--- config.mk ---
export PLATFORM = ihp-sg13g2
export DESIGN_NAME = fighter_fsm_flat
export DESIGN_NICKNAME = d
export VERILOG_FILES = /design/src/rtl/fighter_fsm_pkg.sv /design/src/rtl/fighter_fsm_if.sv /design/src/rtl/fighter_fsm_frame_timer.sv /design/src/rtl/fighter_fsm.sv /design/src/flat_wrapper.sv
export SDC_FILE = /design/constraint.sdc
export NUM_CORES = 1
export LEC_CHECK = 0
export ABC_AREA = 0
export BUFFER_PORTS_ARGS = -buffer_cell sg13g2_buf_2
export CORE_AREA = 20 20 132 135
export CTS_CLUSTER_DIAMETER = 60
export CTS_CLUSTER_SIZE = 8
export DETAILED_ROUTE_END_ITERATION = 8
export DIE_AREA = 0 0 152 155
export PLACE_DENSITY = 0.77
export SLEW_MARGIN = 15
export SYNTH_ARGS = -nofsm -noshare
export SYNTH_HDL_FRONTEND = slang
export SYNTH_SLANG_ARGS = --single-unit
--- constraint.sdc ---
create_clock -name clk_game -period 2.5 [get_ports clk_game]
set_clock_uncertainty 0.2 [all_clocks]
set_input_delay 0.125 -clock clk_game [delete_from_list [all_inputs] [get_ports clk_game]]
set_output_delay 0.125 -clock clk_game [all_outputs]
set_load 0.01 [all_outputs]
--- src/rtl/fighter_fsm_pkg.sv ---
// Shared fighter definitions: state encodings and datapath widths used by the FSM,
// the renderer and the sprite selector.
package fighter_pkg;

  localparam int STATE_W = 4;
  localparam int X_W     = 10;
  localparam int FC_W    = 5;

  typedef enum logic [STATE_W-1:0] {
    S_IDLE   = 4'd0,
    S_LEFT   = 4'd1,
    S_RIGHT  = 4'd2,
    S_A1_S   = 4'd3,
    S_A1_A   = 4'd4,
    S_A1_R   = 4'd5,
    S_A2_S   = 4'd6,
    S_A2_A   = 4'd7,
    S_A2_R   = 4'd8,
    S_DAMAGE = 4'd9,
    S_BLOCK  = 4'd10
  } state_t;

  // A frame count must fit the counter and be at least one frame long.
  function automatic bit cnt_ok(input int v);
    return (v >= 1) && (v <= (1 << FC_W) - 1);
  endfunction

endpackage

--- src/rtl/fighter_fsm_if.sv ---
// Per-player fighter bus: button/hit inputs in, state, position and hitbox out.
interface fighter_fsm_if;
  import fighter_pkg::*;

  logic              left_button;
  logic              right_button;
  logic              attack_button;
  logic              hit_in;
  logic [X_W-1:0]    opp_x;
  logic [STATE_W-1:0] state;
  logic [X_W-1:0]    char_x;
  logic [FC_W-1:0]   frame_cnt;
  logic              hitbox_active;
  logic [X_W-1:0]    hitbox_lo;
  logic [X_W-1:0]    hitbox_hi;
  logic              hit_taken;
  logic              blocked;

  modport master (
    input  left_button, right_button, attack_button, hit_in, opp_x,
    output state, char_x, frame_cnt, hitbox_active, hitbox_lo, hitbox_hi,
           hit_taken, blocked
  );

  modport slave (
    output left_button, right_button, attack_button, hit_in, opp_x,
    input  state, char_x, frame_cnt, hitbox_active, hitbox_lo, hitbox_hi,
           hit_taken, blocked
  );

endinterface

--- src/rtl/fighter_fsm_frame_timer.sv ---
// Frames-in-state counter; done flags the last frame of a state of length i_len.
module frame_timer
  import fighter_pkg::*;
(
  input  logic            i_clk,
  input  logic            i_rst,
  input  logic            i_clear,
  input  logic [FC_W-1:0] i_len,
  output logic [FC_W-1:0] o_count,
  output logic            o_done
);

  logic [FC_W-1:0] r_count;

  always_ff @(posedge i_clk) begin
    if (i_rst || i_clear) begin
      r_count <= '0;
    end else begin
      r_count <= r_count + 1'b1;
    end
  end

  assign o_count = r_count;
  assign o_done  = (r_count == i_len - 1'b1);

endmodule

--- src/rtl/fighter_fsm.sv ---
// One fighter: movement, two attacks with frame data, hit/block reactions,
// wall and opponent clamping, and registered hitbox generation.
module fighter_fsm
  import fighter_pkg::*;
#(
  parameter bit FACING_RIGHT = 1'b1,
  parameter int START_X      = 100,
  parameter int CHAR_WIDTH   = 128,
  parameter int SCREEN_WIDTH = 640,
  parameter int FWD_SPEED    = 3,
  parameter int BACK_SPEED   = 2,
  parameter int A1_STARTUP   = 6,
  parameter int A1_ACTIVE    = 2,
  parameter int A1_RECOVERY  = 16,
  parameter int A2_STARTUP   = 5,
  parameter int A2_ACTIVE    = 3,
  parameter int A2_RECOVERY  = 15,
  parameter int HITSTUN      = 16,
  parameter int BLOCKSTUN    = 10,
  parameter int KNOCKBACK    = 16,
  parameter int BLOCK_PUSH   = 8,
  parameter int A1_REACH     = 40,
  parameter int A2_REACH     = 56
) (
  input logic          clk_game,
  input logic          reset,
  fighter_fsm_if.master bus
);

  // Two spare bits keep opp_x + CHAR_WIDTH and x - push from wrapping.
  localparam int SX_W  = X_W + 2;
  localparam int MAX_X = SCREEN_WIDTH - CHAR_WIDTH;
  typedef logic signed [SX_W-1:0] sx_t;

  localparam state_t FWD_ST  = FACING_RIGHT ? S_RIGHT : S_LEFT;
  localparam state_t BACK_ST = FACING_RIGHT ? S_LEFT : S_RIGHT;

  if (!(cnt_ok(A1_STARTUP) && cnt_ok(A1_ACTIVE) && cnt_ok(A1_RECOVERY) &&
        cnt_ok(A2_STARTUP) && cnt_ok(A2_ACTIVE) && cnt_ok(A2_RECOVERY) &&
        cnt_ok(HITSTUN) && cnt_ok(BLOCKSTUN))) begin : g_bad_count
    $error("fighter_fsm: every frame count parameter must be in 1..31");
  end

  state_t          r_state, w_next;
  logic [X_W-1:0]  r_x, w_x_next;
  logic            r_hb_act, w_hb_act;
  logic [X_W-1:0]  r_hb_lo, r_hb_hi, w_hb_lo, w_hb_hi, w_reach;
  logic            r_hit_taken, r_blocked;
  logic            w_hit, w_hit_taken, w_blocked, w_fwd;
  logic [FC_W-1:0] w_len, w_count;
  logic            w_clear, w_done;
  sx_t             w_delta, w_cand, w_opp_hi, w_opp_lo;

  frame_timer u_timer (
    .i_clk   (clk_game),
    .i_rst   (reset),
    .i_clear (w_clear),
    .i_len   (w_len),
    .o_count (w_count),
    .o_done  (w_done)
  );

  always_comb begin
    w_len = FC_W'(1);
    case (r_state)
      S_A1_S:   w_len = FC_W'(A1_STARTUP);
      S_A1_A:   w_len = FC_W'(A1_ACTIVE);
      S_A1_R:   w_len = FC_W'(A1_RECOVERY);
      S_A2_S:   w_len = FC_W'(A2_STARTUP);
      S_A2_A:   w_len = FC_W'(A2_ACTIVE);
      S_A2_R:   w_len = FC_W'(A2_RECOVERY);
      S_DAMAGE: w_len = FC_W'(HITSTUN);
      S_BLOCK:  w_len = FC_W'(BLOCKSTUN);
      default:  w_len = FC_W'(1);
    endcase
  end

  always_comb begin
    w_next      = r_state;
    w_hit_taken = 1'b0;
    w_blocked   = 1'b0;
    w_hit       = bus.hit_in && (r_state != S_DAMAGE) && (r_state != S_BLOCK);
    if (w_hit) begin
      if (r_state == BACK_ST) begin
        w_next    = S_BLOCK;
        w_blocked = 1'b1;
      end else begin
        w_next      = S_DAMAGE;
        w_hit_taken = 1'b1;
      end
    end else begin
      case (r_state)
        S_IDLE: begin
          if (bus.attack_button)     w_next = S_A1_S;
          else if (bus.left_button)  w_next = S_LEFT;
          else if (bus.right_button) w_next = S_RIGHT;
        end
        S_LEFT: begin
          if (bus.attack_button)     w_next = (FWD_ST == S_LEFT) ? S_A2_S : S_A1_S;
          else if (!bus.left_button) w_next = bus.right_button ? S_RIGHT : S_IDLE;
        end
        S_RIGHT: begin
          if (bus.attack_button)      w_next = (FWD_ST == S_RIGHT) ? S_A2_S : S_A1_S;
          else if (!bus.right_button) w_next = bus.left_button ? S_LEFT : S_IDLE;
        end
        S_A1_S:   if (w_done) w_next = S_A1_A;
        S_A1_A:   if (w_done) w_next = S_A1_R;
        S_A1_R:   if (w_done) w_next = S_IDLE;
        S_A2_S:   if (w_done) w_next = S_A2_A;
        S_A2_A:   if (w_done) w_next = S_A2_R;
        S_A2_R:   if (w_done) w_next = S_IDLE;
        S_DAMAGE: if (w_done) w_next = S_IDLE;
        S_BLOCK:  if (w_done) w_next = S_IDLE;
        default:  w_next = S_IDLE;
      endcase
    end
  end

  assign w_clear = (w_next != r_state) || (r_state inside {S_IDLE, S_LEFT, S_RIGHT});

  assign w_opp_hi = $signed({2'b00, bus.opp_x}) - sx_t'(CHAR_WIDTH);
  assign w_opp_lo = $signed({2'b00, bus.opp_x}) + sx_t'(CHAR_WIDTH);

  always_comb begin
    w_fwd   = 1'b0;
    w_delta = '0;
    if (w_hit) begin
      w_delta = (r_state == BACK_ST) ? sx_t'(BLOCK_PUSH) : sx_t'(KNOCKBACK);
      if (FACING_RIGHT) w_delta = -w_delta;
    end else if (r_state == FWD_ST) begin
      w_fwd   = 1'b1;
      w_delta = FACING_RIGHT ? sx_t'(FWD_SPEED) : -sx_t'(FWD_SPEED);
    end else if (r_state == BACK_ST) begin
      w_delta = FACING_RIGHT ? -sx_t'(BACK_SPEED) : sx_t'(BACK_SPEED);
    end
    w_cand = $signed({2'b00, r_x}) + w_delta;
    if (w_fwd) begin
      if (FACING_RIGHT) begin
        if (w_cand > w_opp_hi) w_cand = w_opp_hi;
      end else begin
        if (w_cand < w_opp_lo) w_cand = w_opp_lo;
      end
    end
    if (w_cand < 0)                   w_x_next = '0;
    else if (w_cand > sx_t'(MAX_X))   w_x_next = X_W'(MAX_X);
    else                              w_x_next = w_cand[X_W-1:0];
  end

  // Hitbox is derived from next state/position so it lines up with the registered state.
  always_comb begin
    w_hb_act = (w_next == S_A1_A) || (w_next == S_A2_A);
    w_reach  = (w_next == S_A1_A) ? X_W'(A1_REACH) : X_W'(A2_REACH);
    w_hb_lo  = '0;
    w_hb_hi  = '0;
    if (w_hb_act) begin
      if (FACING_RIGHT) begin
        w_hb_lo = w_x_next + X_W'(CHAR_WIDTH);
        w_hb_hi = w_hb_lo + w_reach;
      end else begin
        w_hb_hi = w_x_next;
        w_hb_lo = (w_x_next >= w_reach) ? w_x_next - w_reach : '0;
      end
    end
  end

  always_ff @(posedge clk_game) begin
    if (reset) begin
      r_state     <= S_IDLE;
      r_x         <= X_W'(START_X);
      r_hb_act    <= 1'b0;
      r_hb_lo     <= '0;
      r_hb_hi     <= '0;
      r_hit_taken <= 1'b0;
      r_blocked   <= 1'b0;
    end else begin
      r_state     <= w_next;
      r_x         <= w_x_next;
      r_hb_act    <= w_hb_act;
      r_hb_lo     <= w_hb_lo;
      r_hb_hi     <= w_hb_hi;
      r_hit_taken <= w_hit_taken;
      r_blocked   <= w_blocked;
    end
  end

  assign bus.state         = r_state;
  assign bus.char_x        = r_x;
  assign bus.frame_cnt     = w_count;
  assign bus.hitbox_active = r_hb_act;
  assign bus.hitbox_lo     = r_hb_lo;
  assign bus.hitbox_hi     = r_hb_hi;
  assign bus.hit_taken     = r_hit_taken;
  assign bus.blocked       = r_blocked;

endmodule

--- src/flat_wrapper.sv ---
// flat-port wrapper written by rule: the top's interface ports become plain ports
module fighter_fsm_flat import fighter_pkg::*;
#(
  parameter bit FACING_RIGHT = 1'b1,
  parameter int START_X      = 100,
  parameter int CHAR_WIDTH   = 128,
  parameter int SCREEN_WIDTH = 640,
  parameter int FWD_SPEED    = 3,
  parameter int BACK_SPEED   = 2,
  parameter int A1_STARTUP   = 6,
  parameter int A1_ACTIVE    = 2,
  parameter int A1_RECOVERY  = 16,
  parameter int A2_STARTUP   = 5,
  parameter int A2_ACTIVE    = 3,
  parameter int A2_RECOVERY  = 15,
  parameter int HITSTUN      = 16,
  parameter int BLOCKSTUN    = 10,
  parameter int KNOCKBACK    = 16,
  parameter int BLOCK_PUSH   = 8,
  parameter int A1_REACH     = 40,
  parameter int A2_REACH     = 56
)
  (clk_game, reset, bus_left_button, bus_right_button, bus_attack_button, bus_hit_in, bus_opp_x, bus_state, bus_char_x, bus_frame_cnt, bus_hitbox_active, bus_hitbox_lo, bus_hitbox_hi, bus_hit_taken, bus_blocked);
  fighter_fsm_if bus_i ();
  input logic clk_game;
  input logic reset;
  input wire logic [$bits(bus_i.left_button)-1:0] bus_left_button;
  input wire logic [$bits(bus_i.right_button)-1:0] bus_right_button;
  input wire logic [$bits(bus_i.attack_button)-1:0] bus_attack_button;
  input wire logic [$bits(bus_i.hit_in)-1:0] bus_hit_in;
  input wire logic [$bits(bus_i.opp_x)-1:0] bus_opp_x;
  output wire logic [$bits(bus_i.state)-1:0] bus_state;
  output wire logic [$bits(bus_i.char_x)-1:0] bus_char_x;
  output wire logic [$bits(bus_i.frame_cnt)-1:0] bus_frame_cnt;
  output wire logic [$bits(bus_i.hitbox_active)-1:0] bus_hitbox_active;
  output wire logic [$bits(bus_i.hitbox_lo)-1:0] bus_hitbox_lo;
  output wire logic [$bits(bus_i.hitbox_hi)-1:0] bus_hitbox_hi;
  output wire logic [$bits(bus_i.hit_taken)-1:0] bus_hit_taken;
  output wire logic [$bits(bus_i.blocked)-1:0] bus_blocked;
  assign bus_i.left_button = bus_left_button;
  assign bus_i.right_button = bus_right_button;
  assign bus_i.attack_button = bus_attack_button;
  assign bus_i.hit_in = bus_hit_in;
  assign bus_i.opp_x = bus_opp_x;
  assign bus_state = bus_i.state;
  assign bus_char_x = bus_i.char_x;
  assign bus_frame_cnt = bus_i.frame_cnt;
  assign bus_hitbox_active = bus_i.hitbox_active;
  assign bus_hitbox_lo = bus_i.hitbox_lo;
  assign bus_hitbox_hi = bus_i.hitbox_hi;
  assign bus_hit_taken = bus_i.hit_taken;
  assign bus_blocked = bus_i.blocked;
  fighter_fsm #(.FACING_RIGHT(FACING_RIGHT), .START_X(START_X), .CHAR_WIDTH(CHAR_WIDTH), .SCREEN_WIDTH(SCREEN_WIDTH), .FWD_SPEED(FWD_SPEED), .BACK_SPEED(BACK_SPEED), .A1_STARTUP(A1_STARTUP), .A1_ACTIVE(A1_ACTIVE), .A1_RECOVERY(A1_RECOVERY), .A2_STARTUP(A2_STARTUP), .A2_ACTIVE(A2_ACTIVE), .A2_RECOVERY(A2_RECOVERY), .HITSTUN(HITSTUN), .BLOCKSTUN(BLOCKSTUN), .KNOCKBACK(KNOCKBACK), .BLOCK_PUSH(BLOCK_PUSH), .A1_REACH(A1_REACH), .A2_REACH(A2_REACH)) u_core (.clk_game(clk_game), .reset(reset), .bus(bus_i));
endmodule
# Word level (Yosys, flattened, before mapping)
# Memories as Yosys holds them, arrays and structs flattened. A register that Yosys moved wholly into a read port is not among the register bits.
# Index checks and enable logic that the tools add are counted.
[word_totals]
register_bits = 42
rom_bits = 80
input_bits = 16
out_inout_bits = 42
wordCells = 78
mem_count = 1
[op_classes]
add_sub_neg = 7
magnitude_cmp = 3
eq_ne = 16
muxes = 31
n_bitwise = 2
reduce_logical = 10
[mem_list]
columns = ["memory", "depth", "word_bits", "rd", "rd_clocked_by_memory_dff", "write_ports", "line", "text"]
rows = [
  ["(no name shown)", 16, 5, 1, 1, 0, "fighter_fsm.sv:65", "case (r_state)"],
]
[op_table]
columns = ["operator", "count"]
rows = [
  ["2-to-1 mux 12 bit", 5],
  ["2-to-1 mux 4 bit", 14],
  ["case mux 4 bit (8 select lines)", 1],
  ["equality test 4 x 3 -> 1 bit, second input constant", 6],
  ["2-to-1 mux 10 bit", 2],
  ["adder 11 x 12 -> 12 bit", 1],
  ["equality test 4 bit, second input constant", 3],
  ["greater-than comparator 12 x 11 -> 1 bit, second input constant", 1],
  ["greater-than comparator 12 bit", 1],
  ["< comparator 12 x 1 -> 1 bit, second input constant", 1],
  ["negator 12 bit", 1],
  ["subtractor 10 x 8 -> 11 bit, second input constant", 1],
  ["adder 10 bit", 1],
  ["adder 10 x 8 -> 10 bit, second input constant", 1],
  ["2-to-1 mux 5 bit", 2],
  ["equality test 4 x 2 -> 1 bit, second input constant", 2],
  ["inequality test 4 bit, second input constant", 2],
  ["adder 5 x 1 -> 5 bit, second input constant", 1],
  ["equality test 5 bit", 1],
  ["2-to-1 mux 1 bit", 5],
  ["subtractor 5 x 1 -> 5 bit, second input constant", 1],
  ["equality test 4 x 1 -> 1 bit, second input constant", 1],
  ["zero test 4 bit", 1],
  ["2-to-1 mux 2 bit", 2],
  ["7 further kinds", 12],
]

# Logic depth before layout (Yosys ltp)
[depth]
ltp_word = 13
ltp_mapped = 19
depth_no_buf = 13

# Modules after synthesis
# Synthesis repeated with hierarchy kept, for this count alone.
[unflattened]
cells_unflattened = 441
area_unflattened_um2 = 6215.6
[by_module_without_submodules]
columns = ["module", "n_inst", "cells_per_inst", "area_per_inst_um2", "seq_area_each_um2"]
rows = [
  ["fighter_fsm", 1, 406, 5649.5, 1910.6],
  ["frame_timer", 1, 35, 566.1, 244.9],
]

# Least setup slack after synthesis
# OpenSTA, ideal clock, no wires.
[synth_timing]
kind = "reg2reg"
from = "register u_core.r_state[3] (netlist: u_core.bus.state[3])"
to = "register u_core.r_x[7] (netlist: u_core.bus.char_x[7])"
setup_ns = 0.118
arrival_ns = 2.325
required_time_ns = 2.182
slack_ns = -0.143
stages_incl_launch_ff = 18
path_buffers = 5
synth_period_minus_slack_ns = 2.643
cell_sequence = "dfrbpq_1 buf_8 nor3_2 nand3_1 a22oi_1 mux2_1 a221oi_1 buf_2 and2_1 a221oi_1 and3_1 a221oi_1 buf_4 mux2_2 buf_8 and2_1 buf_8 nor2b_2"
[synth_between]
elab_chain_len = 11
word_cells_on_any_way = 21
cone_classes = "2 x add/sub; 3 x order compare; 4 x eq/ne; 10 x mux; 2 x reduce/logical"
[synth_rtl]
columns = ["item", "line", "text"]
rows = [
  ["from (decl)", "fighter_fsm.sv:44", "state_t r_state, w_next;"],
  ["from (signal assigned)", "fighter_fsm.sv:176", "r_state <= w_next;"],
  ["equality test 4 x 1 -> 1 bit or inequality test 4 bit (tied branches)", "fighter_fsm.sv:128, fighter_fsm.sv:133, fighter_fsm.sv:82", ""],
  ["2-to-1 mux 5 bit, or another cell as far along", "fighter_fsm.sv:128", "w_delta = (r_state == BACK_ST) ? sx_t'(BLOCK_PUSH) : sx_t'(KNOCKBACK);"],
  ["negator 12 bit, or another cell as far along", "fighter_fsm.sv:129", "if (FACING_RIGHT) w_delta = -w_delta;"],
  ["2-to-1 mux 12 bit", "fighter_fsm.sv:127", "if (w_hit) begin"],
  ["adder 11 x 12 -> 12 bit", "fighter_fsm.sv:136", "w_cand = $signed({2'b00, r_x}) + w_delta;"],
  ["greater-than comparator 12 bit", "fighter_fsm.sv:139", "if (w_cand > w_opp_hi) w_cand = w_opp_hi;"],
  ["2-to-1 mux 12 bit", "fighter_fsm.sv:139", ""],
  ["2-to-1 mux 12 bit *", "fighter_fsm.sv:137", "if (w_fwd) begin"],
  ["greater-than comparator 12 x 11 -> 1 bit", "fighter_fsm.sv:145", "else if (w_cand > sx_t'(MAX_X)) w_x_next = X_W'(MAX_X);"],
  ["2-to-1 mux 10 bit", "fighter_fsm.sv:145", ""],
  ["2-to-1 mux 10 bit *", "fighter_fsm.sv:144", "if (w_cand < 0) w_x_next = '0;"],
  ["to (signal assigned)", "fighter_fsm.sv:169", "r_x <= X_W'(START_X);"],
  ["to (signal assigned)", "fighter_fsm.sv:177", "r_x <= w_x_next;"],
  ["to (decl)", "fighter_fsm.sv:45", "logic [X_W-1:0] r_x, w_x_next;"],
]
# Every way passes the cells marked *; elsewhere a longest branch is shown, timed or not.
# A chain may end at the register's enable or synchronous reset.

# Worst setup path in the final report
[layout_timing]
from = "register u_core.r_state[0] (netlist: u_core.bus.state[0])"
to = "register u_core.r_x[8] (netlist: u_core.bus.char_x[8])"
# Same word-level chain as after synthesis.

==> results.tsv <==
stage	metric	value	unit
sta	Max-slew headroom	87.5	%
placed_design	placer congestion estimate	0.542	
sta	RSZ-0062 raised after global routing	yes	
floorplanning	Core ar.	0.0123	mm2
setup_path	critical-path maximum fanout	7	
setup_path	critical-path cell list	nor2b_2, buf_1, nand2_1, a22oi_1, mux2_1, a221oi_1, and2_1, a221oi_1, and3_1, a221oi_1, buf_4, mux2_2, and2_2, and2_2	
floorplanning	tap cells	0	
global_route	number of global-route vias before repair	3984	
worst_hold_path	Worst Hold Launch	bus_opp_x[6]	
setup_path	WS Path Type	reg2reg	
sta	max-fanout violation count	0	
cells_and_area	share of layout cells above drive strength 1	19.5	%
floorplanning	Die ar.	0.0236	mm2
worst_hold_path	Worst Hold Path Cells	4	
worst_hold_path	Hold EP	u_core.bus.hitbox_lo[6]	
routing	Iter 0 DRT Violations	269	
logic_synthesis	Cells after Synth	482	
worst_hold_path	Hold WC Path Type	in2reg	
setup_path	Slowest Stage Delay on Critical Path	0.23	ns
sta	setup violators final	18	
logic_synthesis	#FFs+latches synth	44	
setup_path	Worst Setup SP	u_core.bus.state[0]	
cells_and_area	commonest cells after routing, fill and taps aside	buf_1, buf_2, tiehi	
outcome	failing checks	negative setup slack	
setup_path	Most common cell on crit path	a221oi_1	
logic_synthesis	Seq/Total Area, Yosys	33.1	%
sta	Worst-Margin Slew	0.315	ns
sta	Fmax	389	MHz
global_route	total grt overflow	0	
cells_and_area	P&R area growth vs syn	28.1	%
routing	drt drc	0	
cells_and_area	Final nets	697	
floorplanning	Rows	29	
floorplanning	Die Y	155	um
clocking	Max clock buf depth	2	
power_and_ir_drop	Logic pwr share	46.5	%
clocking	CTS Root Cell	buf_4	
setup_path	Arrival @ worst endpoint	2.50	ns
placed_design	HPWL Detailed	12.0	mm
logic_synthesis	Syn. warnings	1	
setup_path	worst-path cell with the longest stage delay	mux2_2	
power_and_ir_drop	power per cell area	318	mW/mm2
sta	period utilisation layout	103	%
clocking	htree depth	3	
routing	Total Routed Length	15.4	mm
routing	DRT Pass-1 Iters	4	
placed_design	worst slack, placed	-0.108	ns
floorplanning	Die Wd	152	um
setup_path	Crit path buffers/inverters	2	
floorplanning	Initial Utilization	53.2	%
power_and_ir_drop	Pint	1.75	mW
setup_path	Critical Path RT	2.43	ns
power_and_ir_drop	Clock Power Share	11.9	%
sta	TNS Setup	-0.642	ns
setup_path	crit path launch type	flip-flop	
power_and_ir_drop	Pleak	290	nW
sta	hold_ws	0.0313	ns
setup_path	r2r startpoint	u_core.bus.state[0]	
setup_path	kind of cell adding the most delay to the critical path	simple AND/OR/NAND/NOR gates	
logic_synthesis	synthesized area	0.00652	mm2
cells_and_area	diode count	0	
sta	Tmin final	2.57	ns
logic_synthesis	main area contributors after synthesis	dfrbpq_1, o21ai_1, nor2_1	
logic_synthesis	Yosys top cell area share	33.1	%
cells_and_area	most common cell after layout, fill and taps aside	buf_1	
routing	vias per cell	5.89	
logic_synthesis	Synth cell types	37	
setup_path	R2R setup slack	-0.07	ns
clocking	clk sink count	44	
setup_path	r2r endpoint	u_core.bus.char_x[8]	
setup_path	Critical Path Sink Type	flip-flop	
placed_design	IO buf count	57	
routing	antenna-violating nets left	0	
routing	routed length per instance	22.5	um
clocking	Worst-path clk slew	0.06	ns
setup_path	Crit path depth	14	
floorplanning	top-level port count	58	
logic_synthesis	Yosys top cell by area	dfrbpq_1	
routing	Vias	4020	
job	max cap viols	0	
global_route	largest net degree at the start of global routing	9	
logic_synthesis	prevailing post-synth register cell	dfrbpq_1	
global_route	Total GRT Usage	8.69	%
sta	Final Hold Fails	0	
clocking	CTS tree	done	
clocking	Worst-Skew Late Latency	0.24	ns
logic_synthesis	Post-Syn Area per Cell	13.5	um2
sta	Slew Viols, Final	0	
setup_path	reg2reg path depth	14	
outcome	outcome	finished with violations	
power_and_ir_drop	Psw	0.908	mW
sta	final worst slack	-0.0689	ns
placed_design	placed cell areas	0.00769	mm2
cells_and_area	design area	0.00835	mm2
power_and_ir_drop	Max VDD drop	3.77	mV
clocking	CTS buffer count	9	
power_and_ir_drop	Sw Share	34.2	%
power_and_ir_drop	sequential cell fraction of total power	41.7	%
global_route	global-route wire length before repair	23.8	mm
global_route	antenna violations before repair	0	
[routing by layer]
layer	vias to the layer above	GRT usage [%]	wire length, um
Metal1	2060	-	-
Metal2	1812	21.2	7590
Metal3	148	14.1	6830
Metal4	0	0.415	965
Metal5	-	0	0
[synthesized netlist by cell type, drive strengths merged (6+ instances only)]
cell type,number
a22oi,10
or2,7
a221oi,13
nand2,35
nor4,7
nand3b,6
mux2,14
nand3,14
a21oi,34
nor2,47
inv,26
nand2b,16
o21ai,43
xor2,10
and2,24
or3,9
nor2b,13
a21o,8
nand4,14
dfrbpq,44
buf,39
and3,8
nor3,19
xnor2,15
[timing repair]
item / 4_1_cts / 5_1_grt
hold endpoints to repair: 8 / 0
gates resized for setup: 10 / 44
pin swaps: 13 / 27
setup endpoints to repair: 24 / 35
hold buffers: 3 / 0
setup buffers: 11 / 16
[final cells by class]
class | instances | area (um2)
inverter | 26 | 142
clock inverter | 4 | 21.8
sequential | 44 | 2160
multi-input combinational | 372 | 3950
timing repair buffer | 184 | 1630
tie | 44 | 319
clock buffer | 9 | 131
fill | 627 | 3910
[flip-flops by register name (all words and copies together), names as in the netlist]
signal,cells
u_core.bus.blocked,1
u_core.bus.hitbox_hi,10
u_core.bus.hit_taken,1
u_core.bus.state,4
u_core.u_timer.o_count,5
u_core.bus.char_x,10
u_core.w_len,5
u_core.bus.hitbox_lo,7
u_core.bus.hitbox_active,1
[per-stage QoR]
step	utilization (%)	power [mW]	cells
final	68.1	2.66	683
after global routing	68.1	2.81	683
after CTS	65.3	2.57	669
after detailed placement	62.8	2.21	642
after global placement	62.8	2.18	642
after floorplan	-	1.89	525
[worst register-to-register path, stage by stage (launching register included)]
cell	delay, ns
dfrbpq_2	0.20
nor2b_2	0.16
buf_1	0.12
nand2_1	0.07
a22oi_1	0.13
mux2_1	0.20
a221oi_1	0.22
and2_1	0.15
a221oi_1	0.08
and3_1	0.11
a221oi_1	0.17
buf_4	0.18
mux2_2	0.23
and2_2	0.15
and2_2	0.11
[cells by family after synthesis]
kind of cell | after synthesis | share of synthesized area (%)
buffers and inverters | 65 | 8.43
AND/OR/NAND/NOR | 225 | 32.0
flip-flops | 44 | 33.1
other | 1 | 0.111
multiplexers | 14 | 3.92
AO/OA/AOI/OAI | 108 | 16.9
XOR/XNOR | 25 | 5.57
[power by group through the flow]
| stage | sequential (mW) | combinational (mW) | clock, mW |
|---|---|---|---|
| 6_report | 1.11 | 1.23 | 0.315 |
| 5_1_grt | 1.12 | 1.35 | 0.347 |
| 4_1_cts | 1.10 | 1.14 | 0.322 |
| 3_5_place_dp | 1.12 | 1.10 | 0 |
| 3_3_place_gp | 1.12 | 1.07 | 0 |
| 2_1_floorplan | 1.11 | 0.780 | 0 |
[worst max path at each step]
| stage | endpoint |
|---|---|
| 6_report | u_core.bus.char_x[8] |
| 5_1_grt | u_core.bus.char_x[8] |
| 4_1_cts | u_core.bus.hitbox_hi[7] |
| 3_5_place_dp | u_core.bus.hitbox_hi[7] |
| 3_3_place_gp | u_core.bus.hitbox_hi[7] |
| 2_1_floorplan | u_core.bus.char_x[7] |
Note: power is estimated with default switching activity, not from simulation.
